--- config.mk ---
export PLATFORM = ihp-sg13g2
export DESIGN_NAME = pixel_write_controller
export DESIGN_NICKNAME = d
export VERILOG_FILES = /design/src/rtl/pixel_write_controller.sv
export SDC_FILE = /design/constraint.sdc
export NUM_CORES = 1
export LEC_CHECK = 0
export ABC_AREA = 1
export BUFFER_PORTS_ARGS = -buffer_cell sg13g2_buf_2
export CORE_MARGIN = 22
export CORE_UTILIZATION = 40
export CTS_BUF_LIST = sg13g2_buf_8
export DETAILED_ROUTE_END_ITERATION = 12
export RECOVER_POWER = 25
export SYNTH_ARGS = -nofsm -noshare
export SYNTH_HDL_FRONTEND = slang
export SYNTH_SLANG_ARGS = --single-unit
--- constraint.sdc ---
create_clock -name clk -period 1.9 [get_ports clk]
set_input_delay 0.38 -clock clk [delete_from_list [all_inputs] [get_ports clk]]
set_output_delay 0.38 -clock clk [all_outputs]
set_load 0.01 [all_outputs]
--- src/rtl/pixel_write_controller.sv ---
// Pixel write controller: buffers signed (x,y) points, clips them to the screen and issues framebuffer writes.
// Optional CLIP_STATS_EN adds a saturating clip_count output.
module pixel_write_controller #(
  parameter int COORD_W    = 13,
  parameter int FB_WIDTH   = 640,
  parameter int FB_HEIGHT  = 480,
  parameter int ADDR_W     = 19,
  parameter int COLOR_W    = 8,
  parameter int FIFO_DEPTH = 4
) (
  input  logic                      clk,
  input  logic                      reset,
  input  logic                      start,
  input  logic [COLOR_W-1:0]        color,
  input  logic                      pix_valid,
  input  logic signed [COORD_W-1:0] pix_x,
  input  logic signed [COORD_W-1:0] pix_y,
  input  logic                      pix_last,
  output logic                      pix_ready,
  output logic                      mem_we,
  output logic [ADDR_W-1:0]         mem_addr,
  output logic [COLOR_W-1:0]        mem_data,
  input  logic                      mem_wait,
  output logic                      busy,
  output logic                      done,
`ifdef CLIP_STATS_EN
  output logic [15:0]               clip_count,
`endif
  output logic [1:0]                dbg_state
);

  // Handshake: a coordinate transfers on a rising edge where pix_valid && pix_ready;
  // a framebuffer write completes on a rising edge where mem_we && !mem_wait.

  localparam int PTR_W = $clog2(FIFO_DEPTH);
  localparam logic [COORD_W-1:0] X_LIM = COORD_W'(FB_WIDTH);
  localparam logic [COORD_W-1:0] Y_LIM = COORD_W'(FB_HEIGHT);

  typedef enum logic [1:0] {IDLE = 2'd0, RUN = 2'd1, DRAIN = 2'd2, FINISH = 2'd3} state_t;

  state_t               state, state_nxt;
  logic [COLOR_W-1:0]   color_reg;
  logic [COORD_W-1:0]   fifo_x [FIFO_DEPTH];
  logic [COORD_W-1:0]   fifo_y [FIFO_DEPTH];
  logic [PTR_W-1:0]     wr_ptr, rd_ptr;
  logic [PTR_W:0]       count;
  logic                 fifo_full, fifo_empty;
  logic                 stage_free, push, pop;
  logic [COORD_W-1:0]   head_x, head_y;
  logic                 in_bounds;
  logic [ADDR_W-1:0]    head_addr;

  assign fifo_full  = (count == (PTR_W+1)'(FIFO_DEPTH));
  assign fifo_empty = (count == '0);
  assign stage_free = !mem_we || !mem_wait;
  assign push       = pix_valid && pix_ready;
  assign pop        = (state != IDLE) && !fifo_empty && stage_free;
  assign busy       = (state != IDLE);
  assign dbg_state  = state;

  assign head_x    = fifo_x[rd_ptr];
  assign head_y    = fifo_y[rd_ptr];
  // MSB clear means non-negative, so the remaining compare can be unsigned.
  assign in_bounds = !head_x[COORD_W-1] && (head_x < X_LIM) &&
                     !head_y[COORD_W-1] && (head_y < Y_LIM);
  assign head_addr = ADDR_W'(head_y) * ADDR_W'(FB_WIDTH) + ADDR_W'(head_x);

  always_comb begin
    state_nxt = state;
    pix_ready = 1'b0;
    done      = 1'b0;
    case (state)
      IDLE:    if (start) state_nxt = RUN;
      RUN: begin
        pix_ready = !fifo_full;
        if (pix_valid && !fifo_full && pix_last) state_nxt = DRAIN;
      end
      DRAIN:   if (fifo_empty && stage_free) state_nxt = FINISH;
      FINISH: begin
        done      = 1'b1;
        state_nxt = IDLE;
      end
      default: state_nxt = IDLE;
    endcase
  end

  always_ff @(posedge clk) begin
    if (push) begin
      fifo_x[wr_ptr] <= pix_x;
      fifo_y[wr_ptr] <= pix_y;
    end
  end

  always_ff @(posedge clk) begin
    if (!reset) begin
      state     <= IDLE;
      color_reg <= '0;
      wr_ptr    <= '0;
      rd_ptr    <= '0;
      count     <= '0;
      mem_we    <= 1'b0;
      mem_addr  <= '0;
      mem_data  <= '0;
    end else begin
      state <= state_nxt;
      if (state == IDLE && start) color_reg <= color;
      if (push) wr_ptr <= wr_ptr + 1'b1;
      if (pop)  rd_ptr <= rd_ptr + 1'b1;
      if (push && !pop)      count <= count + 1'b1;
      else if (!push && pop) count <= count - 1'b1;
      // A stalled write holds everything; otherwise the stage reloads or goes idle.
      if (state == IDLE) begin
        mem_we <= 1'b0;
      end else if (stage_free) begin
        if (pop && in_bounds) begin
          mem_we   <= 1'b1;
          mem_addr <= head_addr;
          mem_data <= color_reg;
        end else begin
          mem_we <= 1'b0;
        end
      end
    end
  end

`ifdef CLIP_STATS_EN
  always_ff @(posedge clk) begin
    if (!reset) begin
      clip_count <= '0;
    end else if (state == IDLE && start) begin
      clip_count <= '0;
    end else if (pop && !in_bounds && clip_count != 16'hFFFF) begin
      clip_count <= clip_count + 1'b1;
    end
  end
`endif

endmodule

Word-level counts from Yosys, hierarchy flattened

Memory sizes are Yosys's and may differ from the RTL's. A register that Yosys moved wholly into a read port is not among the register bits.
Index checks and enable logic that the tools add are counted.

Latch bits: 0
Register bits after elaboration: 45
Input port bits: 40
Output and inout bits: 33
ROM bits: 0
Bits in writable memories: 104
Memories kept: 2

Memory list:

| name   | words | width | rd ports | clocked after Yosys merged registers in | wr ports | RTL line | RTL |
|---|---|---|---|---|---|---|---|
| fifo_x | 4     | 13    | 1        | 1                                       | 1        | 43       | `logic [COORD_W-1:0] fifo_x [FIFO_DEPTH];` |
| fifo_y | 4     | 13    | 1        | 1                                       | 1        | 44       | `logic [COORD_W-1:0] fifo_y [FIFO_DEPTH];` |

Eq/ne operators: 7
Mux-type cells: 15
$lt $le $gt $ge: 2
$mul: 1
Divide/modulo/power cells: 0
Shifts and indexed selects: 0
Bitwise gates (word level): 2
Add/subtract/negate cells: 5
Reductions and logical operators: 29

Operators with widths:

| cell                  | count |
|---|---|
| $add 19x13->19        | 1 |
| $mux 2                | 7 |
| $logic_and 1x1->1     | 13 |
| $lt 13x10->1 const B  | 1 |
| $lt 13x9->1 const B   | 1 |
| $mul 13x3->12 const B | 1 |
| $logic_not 1->1       | 8 |
| $pmux 2 s4            | 1 |
| $mux 3                | 2 |
| $ne 2x2->1 const B    | 3 |
| $reduce_and 3->1      | 2 |
| $mux 1                | 5 |
| $add 2x1->2 const B   | 2 |
| $eq 2x2->1 const B    | 2 |
| $reduce_bool 2->1     | 2 |
| $add 3x1->3 const B   | 1 |
| $eq 3x3->1 const B    | 1 |
| $logic_not 3->1       | 1 |
| $sub 3x1->3 const B   | 1 |
| $eq 2x1->1 const B    | 1 |
| $logic_not 2->1       | 1 |
| $not 1->1             | 2 |
| $reduce_or 2->1       | 1 |
| $logic_or 1x1->1      | 1 |

Logic depth before layout (Yosys ltp)

Gate-level depths: netlist of run 1.

Word-level depth: 8
Depth in mapped cells: 27
Mapped depth without buffers: 27

Worst setup path after synthesis of run 1

OpenSTA, ideal clock, no wires.

Kind: reg-to-reg
Start point: reg with a tool-made name
End point: reg mem_addr[18]
Data required time: 1,782 ps
Stages on the path, launching flop included: 21
Slack: -129 ps
Clock period less this slack: 2,029 ps
Arrival time: 1,911 ps
Cells stage by stage: dfrbpq_1 -> buf_16 -> buf_16 -> buf_8 -> o21ai_1 -> o21ai_1 -> nor2_2 -> a21oi_2 -> o21ai_1 -> a21oi_1 -> o21ai_1 -> nand2_2 -> nand2_2 -> nand3_1 -> nor2_2 -> nand2b_2 -> nor2_2 -> inv_2 -> nand2_2 -> nor2b_2 -> nor2b_2

RTL lines:

| item                 | RTL line | RTL |
|---|---|---|
| to (signal assigned) | 117      | `mem_addr <= head_addr;` |
| to (decl)            | 21       | `output logic [ADDR_W-1:0] mem_addr,` |

==> results of run 1 <==
-- routing by layer --
| metal | up-vias | part of all wire [%] | track usage, % |
|---|---|---|---|
| Metal1 | 3583 | - | - |
| Metal2 | 2844 | 53 | 16.1 |
| Metal3 | 52 | 46 | 11.1 |
| Metal4 | 0 | 0.89 | 0 |
| Metal5 | - | 0 | 0 |
-- final timing paths --
path,end,from,cells after the start
min reg2reg,mem_data[1],color_reg[1],2
min,color_reg[6],color[6],3
max reg2reg,mem_addr[18],register,22
max,mem_addr[18],register,22
-- critical path: stages, from the launching register on --
cell	delay, ns
dfrbpq_2	0.26
inv_4	0.08
buf_16	0.09
nand2_2	0.03
nand3_1	0.09
nand2_2	0.07
nor2_2	0.04
buf_1	0.07
a21oi_2	0.06
nand2b_1	0.09
xnor2_1	0.12
a21oi_2	0.09
o21ai_1	0.15
nand2_2	0.08
nand2_2	0.04
nand3_1	0.13
nor2_2	0.10
nand2b_2	0.06
nor2_2	0.08
inv_2	0.04
nand2_2	0.03
nor2b_2	0.10
nor2b_2	0.03
-- area by class of cell --
class,instances,area (µm²)
tie,151,1100
timing repair buffer,212,1870
clock inverter,10,54.4
multi-input combinational,601,5440
inverter,85,475
sequential,151,7400
clock buffer,49,1160
fill,2012,16000
-- power groups by stage --
stage / clock, W / combinational [W] / sequential [W]
4_1_cts: 0.00295 / 0.00344 / 0.00535
6_report: 0.00291 / 0.00340 / 0.00534
3_5_place_dp: 0 / 0.00321 / 0.00538
3_3_place_gp: 0 / 0.00316 / 0.00537
2_1_floorplan: 0 / 0.00227 / 0.00530
5_1_grt: 0.00311 / 0.00384 / 0.00539
-- stage by stage --
| step | total power, W | hold WS, ns | worst slack, ns | util, % | cell area [µm²] |
|---|---|---|---|---|---|
| after floorplan | 0.00757 | 0.266 | -0.0910 | - | 14800 |
| after global placement | 0.00853 | 0.272 | -0.0864 | 48.0 | 16100 |
| after detailed placement | 0.00859 | 0.281 | -0.148 | 48.0 | 16100 |
| after CTS | 0.0117 | 0.262 | -0.0997 | 52.2 | 17500 |
| after global routing | 0.0123 | 0.249 | -0.321 | 52.1 | 17500 |
| final | 0.0117 | 0.284 | -0.146 | 52.1 | 17500 |
-- cell families after synthesis --
family / share of synthesized area [%]
compound gates: 16.5
other cells: 0.0529
flops: 53.9
buf+inv: 7.19
xor+xnor: 3.81
mux: 1.06
simple gates: 17.5
-- cells in the mapped netlist --
library cell / instances / area [µm²]
and2_1: 1 / 9.07
nor2_1: 26 / 189
xor2_1: 16 / 232
inv_2: 1 / 7.26
buf_1: 35 / 254
a21oi_1: 75 / 680
dfrbpq_1: 151 / 7400
a21o_1: 1 / 12.7
nor3_1: 6 / 54.4
a21oi_2: 1 / 14.5
tiehi: 1 / 7.26
inv_4: 2 / 21.8
nand4_1: 1 / 10.9
nand3_1: 29 / 263
buf_4: 1 / 14.5
mux2_1: 8 / 145
o21ai_1: 171 / 1550
nor2_2: 4 / 43.5
nor2b_2: 2 / 25.4
buf_16: 2 / 90.7
nor2b_1: 11 / 99.8
nor4_1: 1 / 10.9
nand2_2: 6 / 65.3
inv_1: 82 / 446
nand2b_1: 7 / 63.5
buf_8: 3 / 70.8
a22oi_1: 1 / 10.8
nand2b_2: 1 / 14.5
nand2_1: 213 / 1550
buf_2: 9 / 81.6
xnor2_1: 20 / 290
-- timing repair --
item | in CTS | in global routing
setup endpoints to repair | 21 | 30
hold buffers | 0 | 0
endpoints found under the hold margin | 0 | 0
pin swaps | 14 | 14
setup buffers | 13 | 2
resized for setup | 22 | 15
==> impl_metrics.yaml, run 1 <==
final_layout:
  fin_cells: 1259
  reg.largest.list: "fifo_x x52, fifo_y x52, mem_addr x19"
  layout_common_cells: "193 x nand2_1, 171 x o21ai_1, 151 x tiehi"
  syn_to_final_growth_pct: 27.4
  diodes: 0
  drive_gt1_share_pct: 13.2
  nNetsFinal: 1291
  final_common_cell: "nand2_1"
die:
  taps: 0
  ios: 73
  die_h_um: 229
  die_w_um: 229
  die_area_um2: 52500
  core_um2: 33500
  core.rowCount: 48
  initial_core_util_pct: 40.9
sta:
  fin_crit_ns: 2.05
  setup_viol_count_final: 4
  max_freq_mhz: 489
  final_hold_viol_count: 0
  final.setup_skew_ns: 0.00907
  fin_crit_sh_pct: 108
  rsz0062_at_grt: "yes"
  drv_fanout: 1
  relSlewSlack_pct: 88.2
  finalMaxSlewViolations: 0
  worst_pin_slew_ns: 0.296
  fin_ws_ns: -0.146
  fin_tns_setup_ns: -0.354
worst_setup_path:
  path_max_fanout: 8
  crit_arrival_ns: 2.24
  critPathLaunchType: "register"
  regToRegSetupSlack_ns: -0.15
  required_ns: 2.09
  end_kind: "register"
  worstSetupPathType: "reg -> reg"
pwr:
  p_seq_share_pct: 45.9
  pwr-share-clk_pct: 25.0
  comb_power_share_pct: 29.1
  p_sw_share_pct: 26.2
  power_density_nw_per_um2: 666
  power_switching_w: 0.00305
  internal_power_w: 0.00860
  ir_worst_vdd_mv: 23.1
  p_leak_nw: 1080
drt:
  drtPass1Iterations: 4
  metal2Wirelength_um: 13600
  wirelength_um: 25500
  avgRoutedWirePerCell_um: 20.3
  wl_metal4_um: 228
  viasPerCell: 5.15
  ant_nets: 0
  metal3RoutedLength_um: 11600
  drt_iter0_markers: 204
  drc: 0
  vias: 6479
run_status:
  status: "complete, but fails checks"
  violations: "fanout limit, setup timing"
placement:
  dp.cells: 1194
  routabilityCongestion: 0.507
  io_buffers: 72
  hpwl_um: 19700
clock_network:
  cts_made_buffers: 49
  htree_levels: 5
  cts_root_buf: "buf_8"
  cts_sinks: 151
  clk_path_buf_depth: 3
  clk-insertion-delay-late_ns: 0.31
  clkTransAtPathRegs_ns: 0.03
  cts_tree: "done"
global_routing:
  grt_pass1_wl_um: 41000
  antenna_found_initial: 0
  grt_max_degree: 17
  grt_pass1_vias: 6755
  grt_overflow_total: 0
  track_usage_pct: 6.68
synthesis:
  yosysWarnings: 1
  ys_seq_elements: 151
  synth.distinct_cells: 31
  synth.avg_cell_area_um2: 15.5
  syn_inst: 888
  ys_seq_area_share_pct: 53.9
  syn_area_um2: 13700
run:
  cap_viol_max_count: 0
min_path:
  min_path_type: "in -> reg"
No activity file was read; power rests on OpenSTA's default activity.
==> run 2: changes to the inputs <==
--- a/config.mk
+++ b/config.mk
@@ -11,6 +11,7 @@
 export CORE_UTILIZATION = 40
 export CTS_BUF_LIST = sg13g2_buf_8
 export DETAILED_ROUTE_END_ITERATION = 12
+export PLACE_DENSITY = 0.68
 export RECOVER_POWER = 25
 export SYNTH_ARGS = -nofsm -noshare
 export SYNTH_HDL_FRONTEND = slang
==> impl_metrics.yaml, run 2 (synthesis results as in run 1) <==
run_status:
  status: "complete, but fails checks"
  violations: "fanout limit, setup timing"
clock_network:
  clkTransAtPathRegs_ns: 0.03
  cts_sinks: 151
  clk_path_buf_depth: 3
  clk-insertion-delay-late_ns: 0.31
  cts_root_buf: "buf_8"
  cts_tree: "done"
  cts_made_buffers: 49
  htree_levels: 5
die:
  core.rowCount: 48
  die_h_um: 229
  initial_core_util_pct: 40.9
  taps: 0
  ios: 73
  core_um2: 33500
  die_w_um: 229
  die_area_um2: 52500
placement:
  placed_cell_area_um2: 16100
  dpl_worst_slack_ns: -0.178
  routabilityCongestion: 0.514
  dp.cells: 1204
  io_buffers: 72
  hpwl_um: 20200
final_layout:
  diodes: 0
  fin_cells: 1288
  final_common_cell: "nand2_1"
  regArea_um2: 7400
  num-fill-cells: 1931
  nNetsFinal: 1320
  reg.largest.list: "fifo_x x52, fifo_y x52, mem_addr x19"
  syn_to_final_growth_pct: 28.9
  design_area_um2: 17700
  drive_gt1_share_pct: 13.6
  multi_input_area_um2: 5450
  layout_common_cells: "193 x nand2_1, 171 x o21ai_1, 164 x buf_1"
pwr:
  pwr-share-clk_pct: 24.4
  p_seq_share_pct: 44.5
  p_leak_nw: 1080
  internal_power_w: 0.00877
  ir_worst_vdd_mv: 20.7
  p_sw_share_pct: 26.8
  power_switching_w: 0.00321
  comb_power_share_pct: 31.1
  power_density_nw_per_um2: 678
sta:
  drv_fanout: 1
  rsz0062_at_grt: "yes"
  fin_crit_ns: 2.10
  fin_ws_ns: -0.197
  setup_viol_count_final: 6
  finalMaxSlewViolations: 0
  final.setup_skew_ns: 0.0101
  worst_pin_slew_ns: 0.280
  relSlewSlack_pct: 88.8
  max_freq_mhz: 477
  final_hold_viol_count: 0
  fin_crit_sh_pct: 110
drt:
  drtPass1Iterations: 4
  top_layer_used: "Metal4"
  wl_metal4_um: 540
  viasPerCell: 5.19
  wirelength_um: 26600
  drc: 0
  metal3RoutedLength_um: 11800
  drt_iter0_markers: 207
  avgRoutedWirePerCell_um: 20.7
  metal2Wirelength_um: 14300
  ant_nets: 0
  vias: 6690
global_routing:
  grt_pass1_vias: 6818
  grt_overflow_total: 0
  grt_pass1_wl_um: 42000
  grt_max_degree: 17
  track_usage_pct: 6.88
  antenna_found_initial: 0
worst_setup_path:
  cp_common_cell: "nand2_2"
  path_max_fanout: 7
  slowest_delay_ns: 0.24
  required_ns: 2.09
  crit_arrival_ns: 2.29
  worstSetupPathType: "reg -> reg"
  critPathLaunchType: "register"
  end_kind: "register"
  slowest_stage: "dfrbpq_2"
  crit_chain: "inv_4 > buf_8 > nand2_2 > nand3_1 > inv_1 > nor2_2 > nand2_2 > nand2_2 > nand2_2 > nor2b_2 > xnor2_1 > nor2_2 > o21ai_1 > nand2_2 > nand2_2 > nand3_1 > nor2_2 > nand2b_2 > nor2_2 > inv_2 > nand2_2 > nor2b_2 > nor2b_2"
min_path:
  min_path_type: "reg -> reg"
  holdCritStartpoint: "mem_addr[8]"
run:
  cap_viol_max_count: 0
[run 2: cell count changes in the layout (fill, tap and decap cells not counted), moves of 2 or more]
cell,delta
buf_1,+23
buf_2,+9
buf_4,-4
buf_8,+2
inv_1,-2
[run 2: final timing paths]
kind,end,cells past startpoint,slack (ns)
setup reg to reg,mem_addr[18],23,-0.20
hold reg to reg,mem_addr[8],2,0.28
hold / removal,mem_addr[8],2,0.28
setup / recovery,mem_addr[18],23,-0.20
[run 2: per-stage QoR]
stage	hold WS (ns)	total power (W)	setup TNS (ns)	utilization (%)
after floorplan	0.266	0.00757	-0.0910	-
after global placement	0.272	0.00851	-0.342	48.0
after detailed placement	0.279	0.00860	-1.81	48.0
after CTS	0.264	0.0118	-0.671	52.5
after global routing	0.262	0.0127	-1.88	52.8
final	0.284	0.0120	-0.676	52.8
[run 2: repair_timing]
action	CTS	global route
gates resized for setup	30	26
setup endpoints to repair	24	27
pin swaps	21	25
setup buffers	21	21
endpoints found under the hold margin	0	0
hold buffers	0	0
[run 2: cell type report]
| cell class | instances | area share [%] |
|---|---|---|
| timing repair buffer | 241 | 11.6 |
| sequential | 151 | 41.8 |
| multi-input combinational | 601 | 30.8 |
| clock buffer | 49 | 6.53 |
| tie | 151 | 6.19 |
| clock inverter | 10 | 0.308 |
| inverter | 85 | 2.73 |
[run 2: power groups by stage]
stage               sequential, W  clock (W)  combinational [W]
finish                    0.00534    0.00292            0.00373
global route              0.00538    0.00312            0.00415
CTS                       0.00534    0.00296            0.00353
detailed placement        0.00538          0            0.00322
global placement          0.00536          0            0.00315
floorplan                 0.00530          0            0.00227
[run 2: worst max-delay path: cells and delay by family (launching register included)]
kind / cells / cell delay (ns)
compound gates: 1 / 0.14
flops: 1 / 0.24
simple gates: 17 / 1.20
buf+inv: 4 / 0.26
xor+xnor: 1 / 0.15
[run 2: layer usage]
layer	vias to the layer above	track usage [%]
Metal5	-	0
Metal4	0	0.00849
Metal3	100	11.2
Metal2	2937	16.9
Metal1	3653	-
==> run 3: changes to the inputs <==
--- a/config.mk
+++ b/config.mk
@@ -11,7 +11,7 @@
 export CORE_UTILIZATION = 40
 export CTS_BUF_LIST = sg13g2_buf_8
 export DETAILED_ROUTE_END_ITERATION = 12
-export PLACE_DENSITY = 0.68
+export PLACE_DENSITY = 0.72
 export RECOVER_POWER = 25
 export SYNTH_ARGS = -nofsm -noshare
 export SYNTH_HDL_FRONTEND = slang
==> impl_metrics.yaml, run 3 (synthesis results as in run 1) <==
run_status:
  status: "complete, but fails checks"
  violations: "fanout limit, setup timing"
clock_network:
  cts_sinks: 151
  htree_levels: 5
  cts_made_buffers: 49
  cts_hold_buffers: 0
  clkTransAtPathRegs_ns: 0.03
  clk-insertion-delay-late_ns: 0.31
  clk_path_buf_depth: 3
  cts_tree: "done"
  cts_root_buf: "buf_8"
sta:
  fin_ws_ns: -0.188
  fin_crit_ns: 2.09
  rsz0062_at_grt: "yes"
  relSlewSlack_pct: 86.1
  final_hold_viol_count: 0
  max_freq_mhz: 479
  fin_crit_sh_pct: 110
  worst_pin_slew_ns: 0.349
  finalMaxSlewViolations: 0
  fin_tns_setup_ns: -0.650
  holdWs_ns: 0.263
  setup_viol_count_final: 9
  final.setup_skew_ns: 0.0123
  drv_fanout: 1
worst_setup_path:
  slowest_delay_ns: 0.24
  crit_chain: "buf_8 > nand2_2 > nand2_2 > o21ai_1 > xnor2_1 > xnor2_1 > buf_1 > xor2_1 > xnor2_1 > nand2_2 > nand2_2 > nand3_1 > nor2_2 > nand2b_2 > nor2_2 > inv_2 > nand2_2 > nor2b_2 > nor2b_2"
  cp_common_cell: "nand2_2"
  critPathLaunchType: "register"
  required_ns: 2.09
  end_kind: "register"
  path_max_fanout: 7
  crit_arrival_ns: 2.28
  worstSetupPathType: "reg -> reg"
  slowest_stage: "dfrbpq_2"
final_layout:
  syn_to_final_growth_pct: 28.1
  diodes: 0
  fin_util_pct: 52.4
  drive_gt1_share_pct: 14.1
  layout_common_cells: "188 x nand2_1, 171 x o21ai_1, 151 x tiehi"
  reg.largest.list: "fifo_x x52, fifo_y x52, mem_addr x19"
  final_common_cell: "nand2_1"
  nNetsFinal: 1299
drt:
  wl_metal4_um: 592
  metal3RoutedLength_um: 11500
  ant_nets: 0
  drt_iter0_markers: 240
  avgRoutedWirePerCell_um: 20.8
  drtPass1Iterations: 4
  metal2Wirelength_um: 14300
  viasPerCell: 5.14
  drc: 0
  wirelength_um: 26300
  vias: 6512
die:
  die_h_um: 229
  ios: 73
  initial_core_util_pct: 40.9
  core_um2: 33500
  core.rowCount: 48
  die_w_um: 229
  die_area_um2: 52500
  taps: 0
placement:
  io_buffers: 72
  hpwl_um: 20100
  routabilityCongestion: 0.509
global_routing:
  grt_overflow_total: 0
  antenna_found_initial: 0
  grt_pass1_vias: 6832
  grt_max_degree: 17
  track_usage_pct: 6.84
  grt_pass1_wl_um: 41800
pwr:
  power_w: 0.0117
  p_leak_nw: 1090
  power_density_nw_per_um2: 667
  ir_worst_vdd_mv: 26.6
run:
  cap_viol_max_count: 0
min_path:
  min_path_type: "in -> reg"
## run 3: cell count changes in the layout (fill, tap and decap cells not counted), sizes merged
cell and delta:
inv -1, buf -21
## run 3: layer usage
metal   vias to the layer above  global-route usage (%)  part of all wire, %
Metal1                     3593                       -                    -
Metal4                        0                       0                  2.2
Metal5                        -                       0                    0
Metal2                     2838                    17.0                   54
Metal3                       81                    11.0                   44
## run 3: critical path, delay by kind of cell, from the launching register on
family	cells	cell delay, ns
DFF	1	0.24
xor gates and xnor gates	4	0.59
buffers and inverters	3	0.25
AOI/OAI and AO/OA	1	0.17
and+or+nand+nor	11	0.72
## run 3: through the flow
stage	instances	worst slack, ns	instance area (µm²)
2_1_floorplan	1038	-0.0910	14800
3_3_place_gp	1199	-0.103	16200
3_5_place_dp	1199	-0.212	16200
4_1_cts	1262	-0.149	17500
5_1_grt	1266	-0.368	17600
6_report	1266	-0.188	17600
## run 3: final timing paths
path / from / endpoint / slack (ns) / cells past startpoint
worst max-delay path: register / mem_addr[18] / -0.19 / 19
worst min-delay path: reset / count[0] / 0.26 / 3
worst max register to register: register / mem_addr[18] / -0.19 / 19
worst min register to register: color_reg[1] / mem_data[1] / 0.28 / 2
## run 3: what timing repair did
action | CTS | global route
setup buffers | 7 | 6
pin swaps | 16 | 22
resized for setup | 22 | 28
setup endpoints to repair | 26 | 27
## run 3: final cells by class
class | instances | area [µm²]
Timing Repair Buffer | 220 | 1940
Sequential cell | 151 | 7400
Clock inverter | 9 | 49.0
Fill cell | 1953 | 16000
Clock buffer | 49 | 1160
Tie cell | 151 | 1100
Multi-Input combinational cell | 601 | 5460
Inverter | 85 | 477
## run 3: power breakdown
group / internal (W) / total (W) / switching (W)
logic: 0.00162 / 0.00347 / 0.00185
registers: 0.00512 / 0.00534 / 0.000218
clock network: 0.00190 / 0.00292 / 0.00102
